<file path="src/rtl/centroid_ctrl.sv">
`default_nettype none
`timescale 1ns/1ps
// ---------------------------------------------------------------------------
// centroid_ctrl : drives weight/X/Y accumulators for a dark-spot centroid
// Rev 1.0
// ---------------------------------------------------------------------------
module centroid_ctrl #(
  parameter int FACTOR_WIDTH = 10,
  parameter int IDATA_WIDTH  = 8,
  parameter int ODATA_WIDTH  = 16
) (
  input  logic                    CLK,
  input  logic                    RST_N,
  input  logic                    iENABLE,
  input  logic                    iVSYNC,
  input  logic                    iHREF,
  input  logic                    iPIX_EN,
  input  logic [IDATA_WIDTH-1:0]  iPIX,
  input  logic [IDATA_WIDTH-1:0]  iTHRESH,
  output logic                    oCLR,
  output logic                    oDATA_EN,
  output logic [FACTOR_WIDTH-1:0] oX_FACTOR,
  output logic [FACTOR_WIDTH-1:0] oY_FACTOR,
  output logic [IDATA_WIDTH-1:0]  oW,
  input  logic [ODATA_WIDTH-1:0]  iSUM_W,
  input  logic [ODATA_WIDTH-1:0]  iSUM_X,
  input  logic [ODATA_WIDTH-1:0]  iSUM_Y,
  output logic [ODATA_WIDTH-1:0]  oRES_W,
  output logic [ODATA_WIDTH-1:0]  oRES_X,
  output logic [ODATA_WIDTH-1:0]  oRES_Y,
  output logic                    oRES_VALID,
  input  logic                    iRES_READY,
  output logic                    oDROP
);

  localparam logic [FACTOR_WIDTH-1:0] FACTOR_MAX = '1;

  typedef enum logic [2:0] {
    IDLE   = 3'd0,
    CLEAR  = 3'd1,
    ACTIVE = 3'd2,
    FLUSH  = 3'd3,
    LATCH  = 3'd4
  } state_t;

  state_t                  state, next_state;
  logic                    pix_ok;
  logic                    href_d;
  logic                    href_fall;
  logic [IDATA_WIDTH-1:0]  thresh;
  logic [IDATA_WIDTH-1:0]  weight;
  logic [FACTOR_WIDTH-1:0] x_cnt;
  logic [FACTOR_WIDTH-1:0] y_cnt;

  assign pix_ok    = (state == ACTIVE) && iHREF && iPIX_EN && !iVSYNC;
  assign href_fall = href_d && !iHREF;
  assign weight    = (iPIX < thresh) ? (thresh - iPIX) : '0;

  always_ff @(posedge CLK or negedge RST_N) begin
    if (!RST_N) state <= IDLE;
    else        state <= next_state;
  end

  always_comb begin
    next_state = state;
    oCLR       = 1'b0;
    case (state)
      IDLE:   if (iVSYNC && iENABLE) next_state = CLEAR;
      CLEAR: begin
        oCLR       = 1'b1;
        next_state = ACTIVE;
      end
      // A frame boundary takes priority over an abandon request.
      ACTIVE: begin
        if (iVSYNC)        next_state = FLUSH;
        else if (!iENABLE) next_state = IDLE;
      end
      FLUSH:  next_state = LATCH;
      LATCH:  next_state = iENABLE ? CLEAR : IDLE;
      default: next_state = IDLE;
    endcase
  end

  always_ff @(posedge CLK or negedge RST_N) begin
    if (!RST_N) begin
      x_cnt  <= '0;
      y_cnt  <= '0;
      thresh <= '0;
      href_d <= 1'b0;
    end else begin
      href_d <= iHREF;
      if (state == CLEAR) begin
        x_cnt  <= '0;
        y_cnt  <= '0;
        thresh <= iTHRESH;
      end else if (state == ACTIVE) begin
        if (pix_ok && (x_cnt != FACTOR_MAX)) x_cnt <= x_cnt + 1'b1;
        if (href_fall) begin
          x_cnt <= '0;
          if (y_cnt != FACTOR_MAX) y_cnt <= y_cnt + 1'b1;
        end
      end
    end
  end

  always_ff @(posedge CLK or negedge RST_N) begin
    if (!RST_N) begin
      oDATA_EN  <= 1'b0;
      oW        <= '0;
      oX_FACTOR <= '0;
      oY_FACTOR <= '0;
    end else begin
      oDATA_EN <= pix_ok;
      if (pix_ok) begin
        oW        <= weight;
        oX_FACTOR <= x_cnt;
        oY_FACTOR <= y_cnt;
      end
    end
  end

  // An unconsumed result is never overwritten; the newer frame is dropped.
  always_ff @(posedge CLK or negedge RST_N) begin
    if (!RST_N) begin
      oRES_W     <= '0;
      oRES_X     <= '0;
      oRES_Y     <= '0;
      oRES_VALID <= 1'b0;
      oDROP      <= 1'b0;
    end else begin
      oDROP <= 1'b0;
      if (state == LATCH) begin
        if (oRES_VALID && !iRES_READY) begin
          oDROP <= 1'b1;
        end else begin
          oRES_W     <= iSUM_W;
          oRES_X     <= iSUM_X;
          oRES_Y     <= iSUM_Y;
          oRES_VALID <= 1'b1;
        end
      end else if (oRES_VALID && iRES_READY) begin
        oRES_VALID <= 1'b0;
      end
    end
  end

endmodule
`default_nettype wire

</file>
<file path="config.mk">
export PLATFORM = asap7
export DESIGN_NAME = centroid_ctrl
export DESIGN_NICKNAME = d
export VERILOG_FILES = /design/src/rtl/centroid_ctrl.sv
export SDC_FILE = /design/constraint.sdc
export NUM_CORES = 1
export LEC_CHECK = 0
export ABC_CLOCK_PERIOD_IN_PS = 210
export BUFFER_PORTS_ARGS = -buffer_cell BUFx2_ASAP7_75t_R
export CAP_MARGIN = 20
export CORE_UTILIZATION = 30
export CORNER = BC
export DETAILED_ROUTE_END_ITERATION = 7
export PLACE_DENSITY_LB_ADDON = 0.08
export SETUP_SLACK_MARGIN = 15.0
export SYNTH_ARGS = -nofsm -noshare
export SYNTH_HDL_FRONTEND = slang
export SYNTH_SLANG_ARGS = --single-unit
</file>
<file path="constraint.sdc">
# times in ps, capacitances in fF
create_clock -name CLK -period 210 [get_ports CLK]
set_input_delay 21 -clock CLK [delete_from_list [all_inputs] [get_ports CLK]]
set_output_delay 21 -clock CLK [all_outputs]
set_load 2 [all_outputs]
</file>
<file path="asap7_excerpts/config.mk">
# Some lines of asap7/config.mk
# The design's config.mk overrides what is set with ?=.
export DONT_USE_CELLS          = *x1p*_ASAP7* *xp*_ASAP7*
export DONT_USE_CELLS          += SDF* ICG*
export MIN_ROUTING_LAYER       ?= M2
export MIN_CLK_ROUTING_LAYER   ?= M4
export MAX_ROUTING_LAYER       ?= M7
</file>
<file path="asap7_excerpts/tech.lef">
# Some lines of asap7/lef/asap7_tech_1x_201209.lef
LAYER M1
  TYPE ROUTING ;
  DIRECTION VERTICAL ;
  PITCH 0.036 ;
  WIDTH 0.018 ;
END M1
LAYER M2
  TYPE ROUTING ;
  DIRECTION HORIZONTAL ;
  WIDTH 0.018 ;
  PITCH 0.045 0.036 ;
END M2
LAYER M3
  TYPE ROUTING ;
  DIRECTION VERTICAL ;
  PITCH 0.036 ;
  WIDTH 0.018 ;
END M3
LAYER M4
  TYPE ROUTING ;
  DIRECTION HORIZONTAL ;
  PITCH 0.048 ;
  WIDTH 0.024 ;
END M4
LAYER M5
  TYPE ROUTING ;
  DIRECTION VERTICAL ;
  PITCH 0.048 ;
  WIDTH 0.024 ;
END M5
LAYER M6
  TYPE ROUTING ;
  DIRECTION HORIZONTAL ;
  PITCH 0.064 ;
  WIDTH 0.032 ;
END M6
LAYER M7
  TYPE ROUTING ;
  DIRECTION VERTICAL ;
  PITCH 0.064 ;
  WIDTH 0.032 ;
  TYPE ROUTING ;
  DIRECTION VERTICAL ;
END M7
# Some lines of asap7/lef/asap7sc7p5t_28_R_1x_220121a.lef
SITE asap7sc7p5t
  CLASS CORE ;
  SIZE 0.054 BY 0.270 ;
END asap7sc7p5t
</file>
<file path="asap7_excerpts/setRC.tcl">
# Some lines of asap7/setRC.tcl
# Resistance in kohm and capacitance in fF, per um of wire. Final timing uses extracted values instead.
set_layer_rc -layer M2 -resistance 4.62311E-02 -capacitance 1.84542E-01
set_layer_rc -layer M3 -resistance 3.63251E-02 -capacitance 1.53955E-01
set_layer_rc -layer M4 -resistance 2.03083E-02 -capacitance 1.89434E-01
set_layer_rc -layer M5 -resistance 1.93005E-02 -capacitance 1.71593E-01
set_layer_rc -layer M6 -resistance 1.18619E-02 -capacitance 1.76146E-01
set_layer_rc -layer M7 -resistance 1.25311E-02 -capacitance 1.47030E-01
set_wire_rc -signal -resistance 3.23151E-02 -capacitance 1.73323E-01
set_wire_rc -clock -resistance 5.13971E-02 -capacitance 1.44549E-01
</file>
<file path="asap7_excerpts/cells.lib">
/* An excerpt, not the whole library; the values are those that the flow read. Cells: for some kinds
   of gate, the type with the most total area after synthesis of run 1. Some cells of the worst
   setup path after layout of run 1 are included. Some of that path's arcs have their delay table,
   with only the index points near the path's slews and loads. Where several tables fit an arc's
   edges, the slowest sets its delay; tables that set no delay on this path are left out. All files
   have the units and conditions of the first. Everything else is left out. */
/* asap7/lib/NLDM/asap7sc7p5t_AO_RVT_FF_nldm_211120.lib.gz */
library (asap7sc7p5t_AO_RVT_FF_nldm_211120) {
  delay_model : table_lookup;
  capacitive_load_unit (1,ff);
  leakage_power_unit : "1pW";
  time_unit : "1ps";
  voltage_unit : "1V";
  input_threshold_pct_fall : 50;
  input_threshold_pct_rise : 50;
  nom_temperature : 0;
  nom_voltage : 0.77;
  output_threshold_pct_fall : 50;
  output_threshold_pct_rise : 50;
  slew_lower_threshold_pct_fall : 10;
  slew_lower_threshold_pct_rise : 10;
  slew_upper_threshold_pct_fall : 90;
  slew_upper_threshold_pct_rise : 90;
  operating_conditions (PVT_0P77V_0C) {
    process : 1;
    temperature : 0;
    voltage : 0.77;
  }
  cell (AO21x1_ASAP7_75t_R) {
    area : 0.08748;
    leakage_power () {
      value : 82.0151;
    }
    pin (Y) {
      direction : output;
      function : "(A1 * A2) + (B)";
      max_capacitance : 46.08;
    }
    pin (A1) {
      direction : input;
      capacitance : 0.620008;
    }
    pin (A2) {
      direction : input;
      capacitance : 0.634173;
    }
    pin (B) {
      direction : input;
      capacitance : 0.634463;
    }
  }
}
/* asap7/lib/NLDM/asap7sc7p5t_INVBUF_RVT_FF_nldm_220122.lib.gz */
library (asap7sc7p5t_INVBUF_RVT_FF_nldm_211120) {
  lu_table_template (delay_template_7x7_x1) {
    variable_1 : input_net_transition;
    variable_2 : total_output_net_capacitance;
  }
  cell (INVx1_ASAP7_75t_R) {
    area : 0.04374;
    leakage_power () {
      value : 32.6162;
    }
    pin (Y) {
      direction : output;
      function : "!A";
      max_capacitance : 46.08;
      timing () {
        related_pin : "A";
        timing_sense : negative_unate;
        timing_type : combinational;
        cell_fall (delay_template_7x7_x1) {
          index_1 ("20, 40");
          index_2 ("0.72, 1.44");
          values ( \
            "7.4414, 10.1602", \
            "9.35102, 13.0167" \
          );
        }
      }
    }
    pin (A) {
      direction : input;
      capacitance : 0.683716;
    }
  }
}
/* asap7/lib/NLDM/asap7sc7p5t_OA_RVT_FF_nldm_211120.lib.gz */
library (asap7sc7p5t_OA_RVT_FF_nldm_211120) {
  lu_table_template (delay_template_7x7_x1) {
    variable_1 : input_net_transition;
    variable_2 : total_output_net_capacitance;
  }
  cell (OA211x2_ASAP7_75t_R) {
    area : 0.11664;
    pin (Y) {
      direction : output;
      function : "(A1 * B * C) + (A2 * B * C)";
      max_capacitance : 92.16;
      timing () {
        related_pin : "A1";
        timing_sense : positive_unate;
        timing_type : combinational;
        cell_fall (delay_template_7x7_x1) {
          index_1 ("10, 20, 40");
          index_2 ("1.44, 2.88");
          values ( \
            "23.382, 26.1797", \
            "25.5373, 28.3181", \
            "29.6306, 32.4652" \
          );
        }
      }
    }
    pin (A1) {
      direction : input;
      capacitance : 0.541166;
    }
    pin (A2) {
      direction : input;
      capacitance : 0.570419;
    }
    pin (B) {
      direction : input;
      capacitance : 0.437017;
    }
    pin (C) {
      direction : input;
      capacitance : 0.447261;
    }
  }
}
/* asap7/lib/NLDM/asap7sc7p5t_SIMPLE_RVT_FF_nldm_211120.lib.gz */
library (asap7sc7p5t_SIMPLE_RVT_FF_nldm_250407) {
  lu_table_template (delay_template_7x7) {
    variable_1 : input_net_transition;
    variable_2 : total_output_net_capacitance;
  }
  cell (AND2x2_ASAP7_75t_R) {
    area : 0.08748;
    pin (Y) {
      direction : output;
      function : "(A * B)";
      max_capacitance : 92.16;
      timing () {
        related_pin : "B";
        timing_sense : positive_unate;
        timing_type : combinational;
        cell_fall (delay_template_7x7) {
          index_1 ("10, 20");
          index_2 ("1.44, 2.88");
          values ( \
            "15.5715, 17.8149", \
            "18.7696, 20.9977" \
          );
        }
      }
    }
    pin (A) {
      direction : input;
      capacitance : 0.565527;
    }
    pin (B) {
      direction : input;
      capacitance : 0.577011;
    }
  }
  cell (FAx1_ASAP7_75t_R) {
    area : 0.20412;
    pin (CON) {
      direction : output;
      function : "(!A * !B) + (!A * !CI) + (!B * !CI)";
      max_capacitance : 46.08;
      timing () {
        related_pin : "A";
        timing_sense : negative_unate;
        timing_type : combinational;
        when : "(B * !CI)";
        cell_rise (delay_template_7x7) {
          index_1 ("5, 10");
          index_2 ("1.44, 2.88, 5.76");
          values ( \
            "17.826, 25.3027, 40.1653", \
            "19.193, 26.6919, 41.5799" \
          );
        }
      }
    }
    pin (SN) {
      direction : output;
      function : "(A * B * !CI) + (A * !B * CI) + (!A * B * CI) + (!A * !B * !CI)";
      max_capacitance : 46.08;
    }
    pin (A) {
      direction : input;
      capacitance : 2.04328;
    }
    pin (B) {
      direction : input;
      capacitance : 2.24198;
    }
    pin (CI) {
      direction : input;
      capacitance : 1.65129;
    }
  }
  cell (NOR2x1_ASAP7_75t_R) {
    area : 0.08748;
    cell_leakage_power : 45.8729;
    leakage_power () {
      value : 45.8729;
    }
    pin (Y) {
      direction : output;
      function : "(!A * !B)";
      max_capacitance : 46.08;
    }
    pin (A) {
      direction : input;
      capacitance : 1.08944;
    }
    pin (B) {
      direction : input;
      capacitance : 1.10419;
    }
  }
}
/* asap7/lib/NLDM/asap7sc7p5t_SEQ_RVT_FF_nldm_220123.lib */
library (asap7sc7p5t_SEQ_RVT_FF_nldm_220123) {
  lu_table_template (delay_template_7x7) {
    variable_1 : input_net_transition;
    variable_2 : total_output_net_capacitance;
  }
  cell (DFFASRHQNx1_ASAP7_75t_R) {
    area : 0.37908;
    leakage_power () {
      value : 190.671;
    }
    pin (QN) {
      direction : output;
      function : "IQN";
      max_capacitance : 46.08;
      timing () {
        related_pin : "CLK";
        timing_sense : non_unate;
        timing_type : rising_edge;
        cell_fall (delay_template_7x7) {
          index_1 ("10, 20, 40");
          index_2 ("0.72, 1.44");
          values ( \
            "38.0546, 41.9779", \
            "40.8568, 44.7739", \
            "45.0069, 48.9207" \
          );
        }
      }
    }
    pin (CLK) {
      direction : input;
      capacitance : 0.503152;
    }
    pin (D) {
      direction : input;
      capacitance : 0.623429;
    }
    pin (RESETN) {
      direction : input;
      capacitance : 0.802909;
    }
    pin (SETN) {
      direction : input;
      capacitance : 1.16446;
    }
    ff (IQN,IQNN) {
      clear : "!SETN";
      clocked_on : "CLK";
      next_state : "!D";
      preset : "!RESETN";
    }
  }
}
</file>
Use of the excerpt's cells after synthesis of run 1
{ "synth_cells_by_type": {"columns": ["lib_cell", "n", "total_area_um2"], "rows": [
  ["DFFASRHQNx1", 111, 42.078],
  ["NOR2x1", 64, 5.599],
  ["AO21x1", 56, 4.899],
  ["INVx1", 93, 4.068],
  ["AND2x2", 12, 1.050],
  ["OA211x2", 5, 0.583],
  ["FAx1", 1, 0.204],
  ["types not in the excerpt (36)", 203, 22.016],
  ["all cells", 545, 80.496]
]} }

Slew, load and delay along the final worst setup path of run 1
Loads are pin plus wire capacitance. Wire resistance can move a delay away from a plain table lookup.
{ "layout_launch": {"path_kind": "reg-to-reg", "launch_clock_arrival_ps": 51.7} }
{ "layout_path_arcs": {"columns": ["lib_cell", "arc", "edge_in_out", "wire_delay_in_ps", "in_slew_ps", "fanout", "load_cap_fF", "arc_delay_ps"], "rows": [
  ["DFFASRHQNx1", "CLK -> QN", "rise -> fall", 0.0, 25.2, 2, 1.37, 45.4],
  ["AND2x2", "B -> Y", "fall -> fall", 0.1, 18.5, 1, 2.11, 19.3],
  ["FAx1", "A -> CON", "fall -> rise", 0.1, 9.0, 2, 1.59, 19.7],
  ["INVx1", "A -> Y", "rise -> fall", 0.1, 35.4, 2, 1.36, 11.9],
  ["OA211x2", "A1 -> Y", "fall -> fall", 0.1, 14.8, 2, 1.65, 24.8],
  ["OR4x1", "A -> Y", "fall -> fall", 0.1, 11.8, 2, 1.86, 27.4],
  ["AO211x2", "A2 -> Y", "fall -> fall", 0.2, 16.2, 6, 7.33, 27.6],
  ["OAI22x1", "B1 -> Y", "fall -> rise", 0.3, 23.3, 1, 0.69, 12.7]
]} }
{ "layout_capture": {"arrival_ps": 241.5, "t_required_ps": 246.8, "setup_slack_ps": 5.2} }

==> run metrics, run 1 <==
TritonCTS buffer count=9; IO Port Bufs=150; pwr dens=36,300 nW/µm²; routed via count=6,341; die extent in y=18.4 µm; drt initial violations=124; final slew viol count=0; Hold Path Class=in2reg; sequential power share=0.375; Leak=between 50 and 60 nW; Slew headroom=0.759; post-synthesis cell type count=between 40 and 50; combinational power share=0.519; DP Wirelength=1.34 mm; total gr overflow=0; first-pass GRT wire length=between 3 and 4 mm; crit path cell chain=AND2x2 -> FAx1 -> INVx1 -> OA211x2 -> OR4x1 -> AO211x2 -> OAI22x1; die width=18.4 µm; clock group share of total power=0.106; # diodes=0; Starting Density=0.305; filler cell count=1,363; WL/cell=1.74 µm; total track usage=0.0685; clk root buf=BUFx4; io pins=151; Worst-Skew Late Latency=about 53 ps; Post-synth top cells=DFFASRHQNx1 (111), INVx1 (93), NOR2x1 (64); Final ANT Viol Nets=0; post-synthesis sequential area ratio=0.523; Max-Cap Viols=0; vias in the first global route=roughly 6,000; Critical Path Max Stage Delay=45 ps; Pint=between 0.002 and 0.003 W; maximum vdd drop=11.9 mV; share of cells above drive strength 1=0.467; number of vias per cell=5.71; core area=264 µm²; Setup WS post-layout=~5.2 ps; buffer and inverter count on the worst path=1; Clock Skew=approximately 4.8 ps; critical path's slowest cell=DFFASRHQNx1; DRC=0; post-synth top area share=0.523; Seq cells post-synth=111; footprint of the multi-input gates=32.2 µm²; top area cells in the synthesized netlist=DFFASRHQNx1 (52%), NOR2x1 (7.0%), AO21x1 (6.1%), INVx1 (5.1%), OA21x2 (4.9%); 1st-pass router iterations=4; status=finished, final reports clean; Final Cycle Share=0.975; Sw Pwr=0.00158 W; Mapped Cells=545; Mapped Area=80.5 µm²; count leader, synth=DFFASRHQNx1; CP required=247 ps; Critical Path AT=242 ps; RD Place Congestion=0.514; CTS H-tree lvls=3; Crit Path Category=reg2reg; critical path capture point type=flop; Final Power=between 0.004 and 0.005 W; Final min period=205 ps; Worst-Margin Slew=between 70 and 80 ps; layout net count=1,057; Switching Share=0.376; pre-CTS setup slack=2.42 ps; worst-path maximum fanout=6; unrepaired setup endpoints after global routing=yes; Final Hold Violating Endpoints=0; Achievable Freq=4880 MHz; synth-to-layout area growth=44.2%; clock-pin slew on the worst setup and hold paths=28 ps; row cnt=60; final setup violating endpoints=0; DIE AREA=338 µm²; Detailed Route WL=1.93 mm; Clock Tree Buf Depth=2; leading area contributor after synthesis=DFFASRHQNx1; largest net degree at the start of global routing=50; average size of a mapped cell=approximately 0.15 µm²; CTS tree=done; predominant post-synthesis flop cell=DFFASRHQNx1; Ys Warns=1; DP Cell Count=936; fin cells=about 1,100; ys async rst share=1.00; Seq. cell area=42.1 µm²; CTS sink cnt=between 100 and 150; cell family with most CP delay=compound AO/OA/AOI/OAI gates; startpoint class of the critical path=flop
==> state kept, by name, indices dropped and copies added (netlist names), 3 cells and up <==
signal,flops
oX_FACTOR,10
x_cnt,10
oY_FACTOR,10
oRES_Y,16
y_cnt,10
oRES_W,16
thresh,8
oW,8
state,3
oRES_X,16
==> path summary, 6_finish.rpt <==
| check | from | to | slack (ps) | depth (start not counted) |
|---|---|---|---|---|
| hold reg to reg | oW[5]$_DFFE_PN0P_ | oW[5]$_DFFE_PN0P_ | 40 | 1 |
| setup reg to reg | thresh[0]$_DFFE_PN0P_ | oW[5]$_DFFE_PN0P_ | 5 | 7 |
| max in group asynchronous | RST_N | thresh[5]$_DFFE_PN0P_ | 166 | 4 |
| min in group asynchronous | RST_N | oY_FACTOR[3]$_DFFE_PN0P_ | 8 | 4 |
| setup / recovery | thresh[0]$_DFFE_PN0P_ | oW[5]$_DFFE_PN0P_ | 5 | 7 |
| hold / removal | iSUM_W[11] | oRES_W[11]$_DFFE_PN0P_ | 2 | 4 |
==> routing by layer <==
| metal | global-route usage | up-vias | routed length (µm) |
|---|---|---|---|
| M7 | 0 | - | 0 |
| M6 | 0 | 0 | 0 |
| M5 | 0.0225 | 0 | 74 |
| M4 | 0.0189 | 73 | 134 |
| M3 | 0.135 | 280 | 923 |
| M2 | 0.159 | 3475 | 799 |
| M1 | - | 2513 | - |
==> through the flow <==
| stage | utilization | hold WS, ps | instance area [µm²] | setup TNS (ps) |
|---|---|---|---|---|
| 2_1_floorplan | - | 4.10 | 85.5 | -3.81 |
| 3_3_place_gp | 0.383 | 26.2 | 101 | 0 |
| 3_5_place_dp | 0.383 | 26.0 | 101 | 0 |
| 4_1_cts | 0.431 | 0.115 | 114 | 0 |
| 5_1_grt | 0.439 | 0.197 | 116 | 0 |
| 6_report | 0.439 | 1.97 | 116 | 0 |
==> cell type report <==
class	instances	share of cell area
tie cells	111	0.0418
flip-flops and latches	111	0.362
clock buffers	10	0.00942
multi-input cells	312	0.277
inverters	95	0.0365
clock inverters	6	0.00716
well taps	120	0.0301
repair buffers	345	0.235
==> placed cells by master (no fill, tap or decap), types with 2 or more instances in the layout <==
cell         instances
OR5x1                3
OA221x2              2
BUFx2              285
INVx5                3
NAND2x1             34
AND3x1               7
OAI22x1             13
DFFASRHQNx1        111
OR2x4                3
OR4x1                3
AND3x2               2
BUFx4                9
AO21x1              56
INVx4                2
XOR2x2              10
OA21x2              39
INVx1               90
OA211x2              5
AND4x1               2
MAJx2                3
AO22x1               6
OR2x2                8
BUFx6f              11
BUFx3               44
TIEHIx1            111
OR3x1               12
INVx2                4
NOR2x1              63
AND2x2              11
AOI221x1             2
OR3x2                2
OAI21x1             11
BUFx12f              3
==> worst min-delay path: stages <==
cell and delay [ps]:
BUFx2 11, BUFx2 12, BUFx2 12, AO21x1 14
==> power groups by stage <==
stage / combinational [W] / sequential [W] / clock (W)
floorplan: 0.00142 / 0.00163 / 0
global placement: 0.00202 / 0.00160 / 0
detailed placement: 0.00204 / 0.00161 / 0
CTS: 0.00215 / 0.00158 / 0.000458
global route: 0.00230 / 0.00160 / 0.000478
finish: 0.00219 / 0.00158 / 0.000446
==> logic make-up after synthesis <==
family	after synthesis	synth area share
other cells	1	0.000543
fa+ha+maj	4	0.00743
simple gates	156	0.175
buf+inv	122	0.0821
xor+xnor	11	0.0219
compound gates	140	0.191
flops	111	0.523
==> what timing repair did <==
action | CTS | global route
endpoints found under the hold margin | 84 | 8
endpoints found under the setup margin | 26 | 81
setup buffers | 10 | 9
pin swaps | 11 | 11
hold buffers | 127 | 8
gates resized for setup | 9 | 18
gates cloned | 2 | 2
Note: power is estimated with default switching activity, not from simulation.
==> run 2: changes to the inputs <==
- RECOVER_POWER: unset -> 100
==> run metrics, run 2 (synthesis gave the netlist of run 1 again) <==
row cnt=60; worst-path maximum fanout=6; RD Place Congestion=0.514; Critical Path AT=approximately 240 ps; Clock Skew=4.75 ps; Worst-Margin Slew=119 ps; CTS tree=done; Achievable Freq=4890 MHz; CTS H-tree lvls=3; core area=264 µm²; Leak=about 58 nW; maximum vdd drop=11.9 mV; routed via count=around 6,400; number of vias per cell=roughly 5.7; Core Util, Final=0.437; total track usage=0.0685; drt initial violations=133; pwr dens=36,300 nW/µm²; CTS sink cnt=111; CP required=247 ps; Final ANT Viol Nets=0; Clock Tree Buf Depth=2; Crit Path Category=reg2reg; Slew headroom=0.627; largest net degree at the start of global routing=50; die width=~18 µm; layout net count=1,057; Detailed Route WL=just under 2 mm; Design Area, Final=115 µm²; status=finished, final reports clean; critical path's slowest cell=DFFASRHQNx1; synth-to-layout area growth=43.4%; clock-pin slew on the worst setup and hold paths=28 ps; critical path capture point type=flop; # diodes=0; Final min period=slightly above 200 ps; DP Wirelength=approximately 1.3 mm; DIE AREA=~340 µm²; buffer and inverter count on the worst path=1; GR peak layer=M2; fin cells=~1,100; filler cell count=1,375; vias in the first global route=a little over 6,000; Final Cycle Share=0.973; TritonCTS buffer count=9; most frequent cells in the layout=BUFx2 (303), DFFASRHQNx1 (111), TIEHIx1 (111); 1st-pass router iterations=4; M3 GRT Util=0.135; post-placement cell area=101 µm²; io pins=151; pre-CTS setup slack=2.42 ps; die extent in y=approximately 18 µm; setup_tns=0 ps; cell family with most CP delay=compound AO/OA/AOI/OAI gates; Setup WS post-layout=5.68 ps; Worst-Skew Late Latency=53 ps; IO Port Bufs=150; Critical Path Max Stage Delay=45 ps; M4 GRT Util=0.0189; unrepaired setup endpoints after global routing=yes; M2 Track Usage GR=0.159; Max-Cap Viols=0; DRC=0; Starting Density=0.305; total gr overflow=0; startpoint class of the critical path=flop; final slew viol count=0; DP Cell Count=936; Hold Path Class=in2reg; clk root buf=BUFx4; Final Hold Violating Endpoints=0; first-pass GRT wire length=3.03 mm; Regs by FF count=oRES_W: 16 flops, oRES_X: 16 flops, oRES_Y: 16 flops; commonest non-fill, non-tap cell in the layout=BUFx2; final setup violating endpoints=0; share of cells above drive strength 1=0.464; crit path cell chain=AND2x2 -> FAx1 -> INVx1 -> OA211x2 -> OR4x1 -> AO211x2 -> OAI22x1; WL/cell=1.74 µm
==> run 2: cell types whose count changed in the layout (fill, tap and decap cells not counted) <==
cell | before | now
AO22x2 | 1 | 0
BUFx2 | 285 | 303
BUFx6f | 11 | 5
AND3x1 | 7 | 9
AO22x1 | 6 | 7
BUFx3 | 44 | 33
BUFx4f | 1 | 0
AND3x2 | 2 | 0
==> run 2: layout make-up <==
cell class / instances / area [µm²] / share of cell area
clock buffers: 10 / 1.09 / 0.00947
clock inverters: 6 / 0.831 / 0.00720
inverters: 95 / 4.24 / 0.0368
multi-input cells: 312 / 32.1 / 0.278
flip-flops and latches: 111 / 42.1 / 0.365
well taps: 120 / 3.50 / 0.0303
tie cells: 111 / 4.86 / 0.0421
repair buffers: 345 / 26.7 / 0.231
==> run 2: repair_timing <==
item | CTS | global route
pin swaps | 11 | 11
resized for setup | 9 | 18
gates cloned | 2 | 2
hold buffers | 127 | 8
setup buffers | 10 | 9
endpoints found under the hold margin | 84 | 8
setup endpoints to repair | 26 | 81
==> run 2: final timing paths <==
path / cells past startpoint / endpoint / startpoint / slack, ps
min in group asynchronous: 4 / oY_FACTOR[2]$_DFFE_PN0P_ / RST_N / 17
max: 7 / oW[5]$_DFFE_PN0P_ / thresh[0]$_DFFE_PN0P_ / 6
max in group asynchronous: 4 / oRES_Y[12]$_DFFE_PN0P_ / RST_N / 150
min: 4 / oRES_W[11]$_DFFE_PN0P_ / iSUM_W[11] / 2
min reg2reg: 1 / oW[3]$_DFFE_PN0P_ / oW[3]$_DFFE_PN0P_ / 40
max reg2reg: 7 / oW[5]$_DFFE_PN0P_ / thresh[0]$_DFFE_PN0P_ / 6
==> run 2: stage by stage <==
stage	power (W)	hold slack (ps)
6_report	0.00419	2.14
5_1_grt	0.00436	0.197
4_1_cts	0.00419	0.115
3_5_place_dp	0.00365	26.0
3_3_place_gp	0.00363	26.2
2_1_floorplan	0.00305	4.10
==> run 2: tightest hold or removal path, cell delays in order <==
cell    delay (ps)
BUFx2           11
BUFx2           12
BUFx2           12
AO21x1          14
==> run 2: routing by layer <==
| metal | up-vias | wire length, µm |
|---|---|---|
| M1 | 2513 | - |
| M2 | 3500 | 796 |
| M3 | 279 | 926 |
| M4 | 73 | 136 |
| M5 | 0 | 74 |
| M6 | 0 | 0 |
| M7 | - | 0 |
==> run 2: power by group <==
part | switching, W | total, W | internal (W)
Clock | 0.000296 | 0.000446 | 0.000150
Combinational | 0.00103 | 0.00217 | 0.00114
Sequential | 0.000257 | 0.00158 | 0.00132
==> run 3: changes to the inputs <==
- CORE_ASPECT_RATIO: unset -> 0.8
- CORE_MARGIN: unset -> 1
==> run metrics, run 3 (synthesis gave the netlist of run 1 again) <==
clk root buf=BUFx4; Final Cycle Share=0.966; DRC=0; DP Cell Count=around 930; CTS H-tree lvls=3; Clock Tree Buf Depth=2; critical path capture point type=flop; number of vias per cell=around 5.8; total track usage=0.0677; IO Port Bufs=150; Worst-Skew Late Latency=51 ps; crit path cell chain=BUFx3 -> OR5x1 -> INVx3 -> OAI21x1 -> BUFx3 -> BUFx6f -> OAI21x1 -> OA21x2; fin cells=1,093; die width=20.3 µm; maximum vdd drop=8.29 mV; 1st-pass router iterations=4; sequential power share=0.379; routed via count=6,299; combinational power share=0.515; drt initial violations=127; clock group share of total power=0.105; Final min period=between 200 and 250 ps; Leak=57.1 nW; Starting Density=0.308; core area=261 µm²; Sw Pwr=0.00156 W; CTS sink cnt=111; Detailed Route WL=1.89 mm; commonest non-fill, non-tap cell in the layout=BUFx2; final setup violating endpoints=0; Clock Skew=3.66 ps; Setup crit end=x_cnt[3]$_DFFE_PN0P_; status=finished, final reports clean; Final ANT Viol Nets=0; layout net count=~1,100; Crit Reg-Reg Startpoint=state[1]$_DFFE_PN0P_; Final Hold Violating Endpoints=0; Pint=0.00260 W; clock-pin slew on the worst setup and hold paths=24 ps; worst reg-to-reg setup slack=7 ps; CP required=248 ps; # diodes=0; first-pass GRT wire length=between 2 and 3 mm; pwr dens=36,300 nW/µm²; synth-to-layout area growth=41.9%; most frequent cells in the layout=BUFx2 (301), DFFASRHQNx1 (111), TIEHIx1 (111); worst setup path startpoint=state[1]$_DFFE_PN0P_; reg2reg path depth=8; CTS tree=done; Final Power=0.00415 W; Regs by FF count=oRES_W: 16 flops, oRES_X: 16 flops, oRES_Y: 16 flops; share of cells above drive strength 1=0.462; worst-path maximum fanout=6; Hold Path Class=in2reg; Achievable Freq=4930 MHz; final slew viol count=0; startpoint class of the critical path=flop; unrepaired setup endpoints after global routing=yes; DP Wirelength=1.33 mm; Critical Path Max Stage Delay=48 ps; RD Place Congestion=0.535; R2R Path End=x_cnt[3]$_DFFE_PN0P_; WL/cell=1.73 µm; row cnt=53; die extent in y=between 15 and 20 µm; io pins=151; hold_ws=1.70 ps; vias in the first global route=5,981; Crit Path Category=reg2reg; DIE AREA=338 µm²; largest net degree at the start of global routing=50; Max-Cap Viols=0; critical path's slowest cell=DFFASRHQNx1; Slew headroom=0.756; TritonCTS buffer count=9; total gr overflow=0; Worst-Margin Slew=78.1 ps; Switching Share=0.374; Critical Path AT=~240 ps
==> run 3: changes by cell type in the layout (fill, tap and decap cells not counted), moves of 2 or more <==
cell	delta
BUFx6f	-3
BUFx12f	-3
BUFx3	+3
BUFx2	-2
==> run 3: through the flow <==
step / utilization / setup WS, ps / cell area, µm² / TNS, ps
after global routing: 0.437 / 0.723 / 114 / 0
after global placement: 0.388 / 8.29 / 101 / 0
after floorplan: - / -3.81 / 85.5 / -3.81
final: 0.437 / 7.08 / 114 / 0
after detailed placement: 0.388 / 6.04 / 101 / 0
after CTS: 0.432 / 5.39 / 113 / 0
==> run 3: final cells by class <==
type,instances,area [µm²]
Multi-Input combinational cell,312,32.1
Clock buffer,10,1.15
Inverter,95,4.23
Tie cell,111,4.86
Fill cell,1392,147
Timing Repair Buffer,343,26.2
Tap cell,106,3.09
Clock inverter,5,0.496
Sequential cell,111,42.1
==> run 3: per-layer routing <==
layer	vias up	wire (µm)	global-route usage
M4	70	153	0.0255
M5	0	59	0.0150
M7	-	0	0
M6	0	0	0
M2	3433	818	0.164
M3	288	857	0.128
M1	2508	-	-
==> run 3: how the worst min path moves through the flow <==
stage	from	end	slack [ps]	cells past startpoint
after floorplan	RST_N	href_d$_DFF_PN0_	4	0
after global placement	iHREF	href_d$_DFF_PN0_	26	1
after detailed placement	iHREF	href_d$_DFF_PN0_	26	1
after CTS	iVSYNC	state[0]$_DFFE_PN0P_	0.2	3
after global routing	iTHRESH[0]	thresh[0]$_DFFE_PN0P_	0.01	4
final	iRES_READY	oDROP$_DFF_PN0_	2	4
==> run 3: critical path: cells and delay by family, from the launching register on <==
| family | cells | cell delay, ps |
|---|---|---|
| and+or+nand+nor | 1 | 37 |
| AOI/OAI and AO/OA | 3 | 38 |
| DFF | 1 | 48 |
| buffers and inverters | 4 | 65 |
==> run 3: what timing repair did <==
action,4_1_cts,5_1_grt
pin swaps,8,4
hold buffers,123,12
endpoints found under the setup margin,21,72
hold endpoints to repair,86,12
resized for setup,4,10
gates cloned,1,3
setup buffers,9,4
==> run 3: power by group through the flow <==
stage	registers (W)	clock network, W	logic (W)
finish	0.00158	0.000438	0.00214
global route	0.00160	0.000474	0.00225
CTS	0.00158	0.000454	0.00214
detailed placement	0.00161	0	0.00204
global placement	0.00160	0	0.00203
floorplan	0.00163	0	0.00142
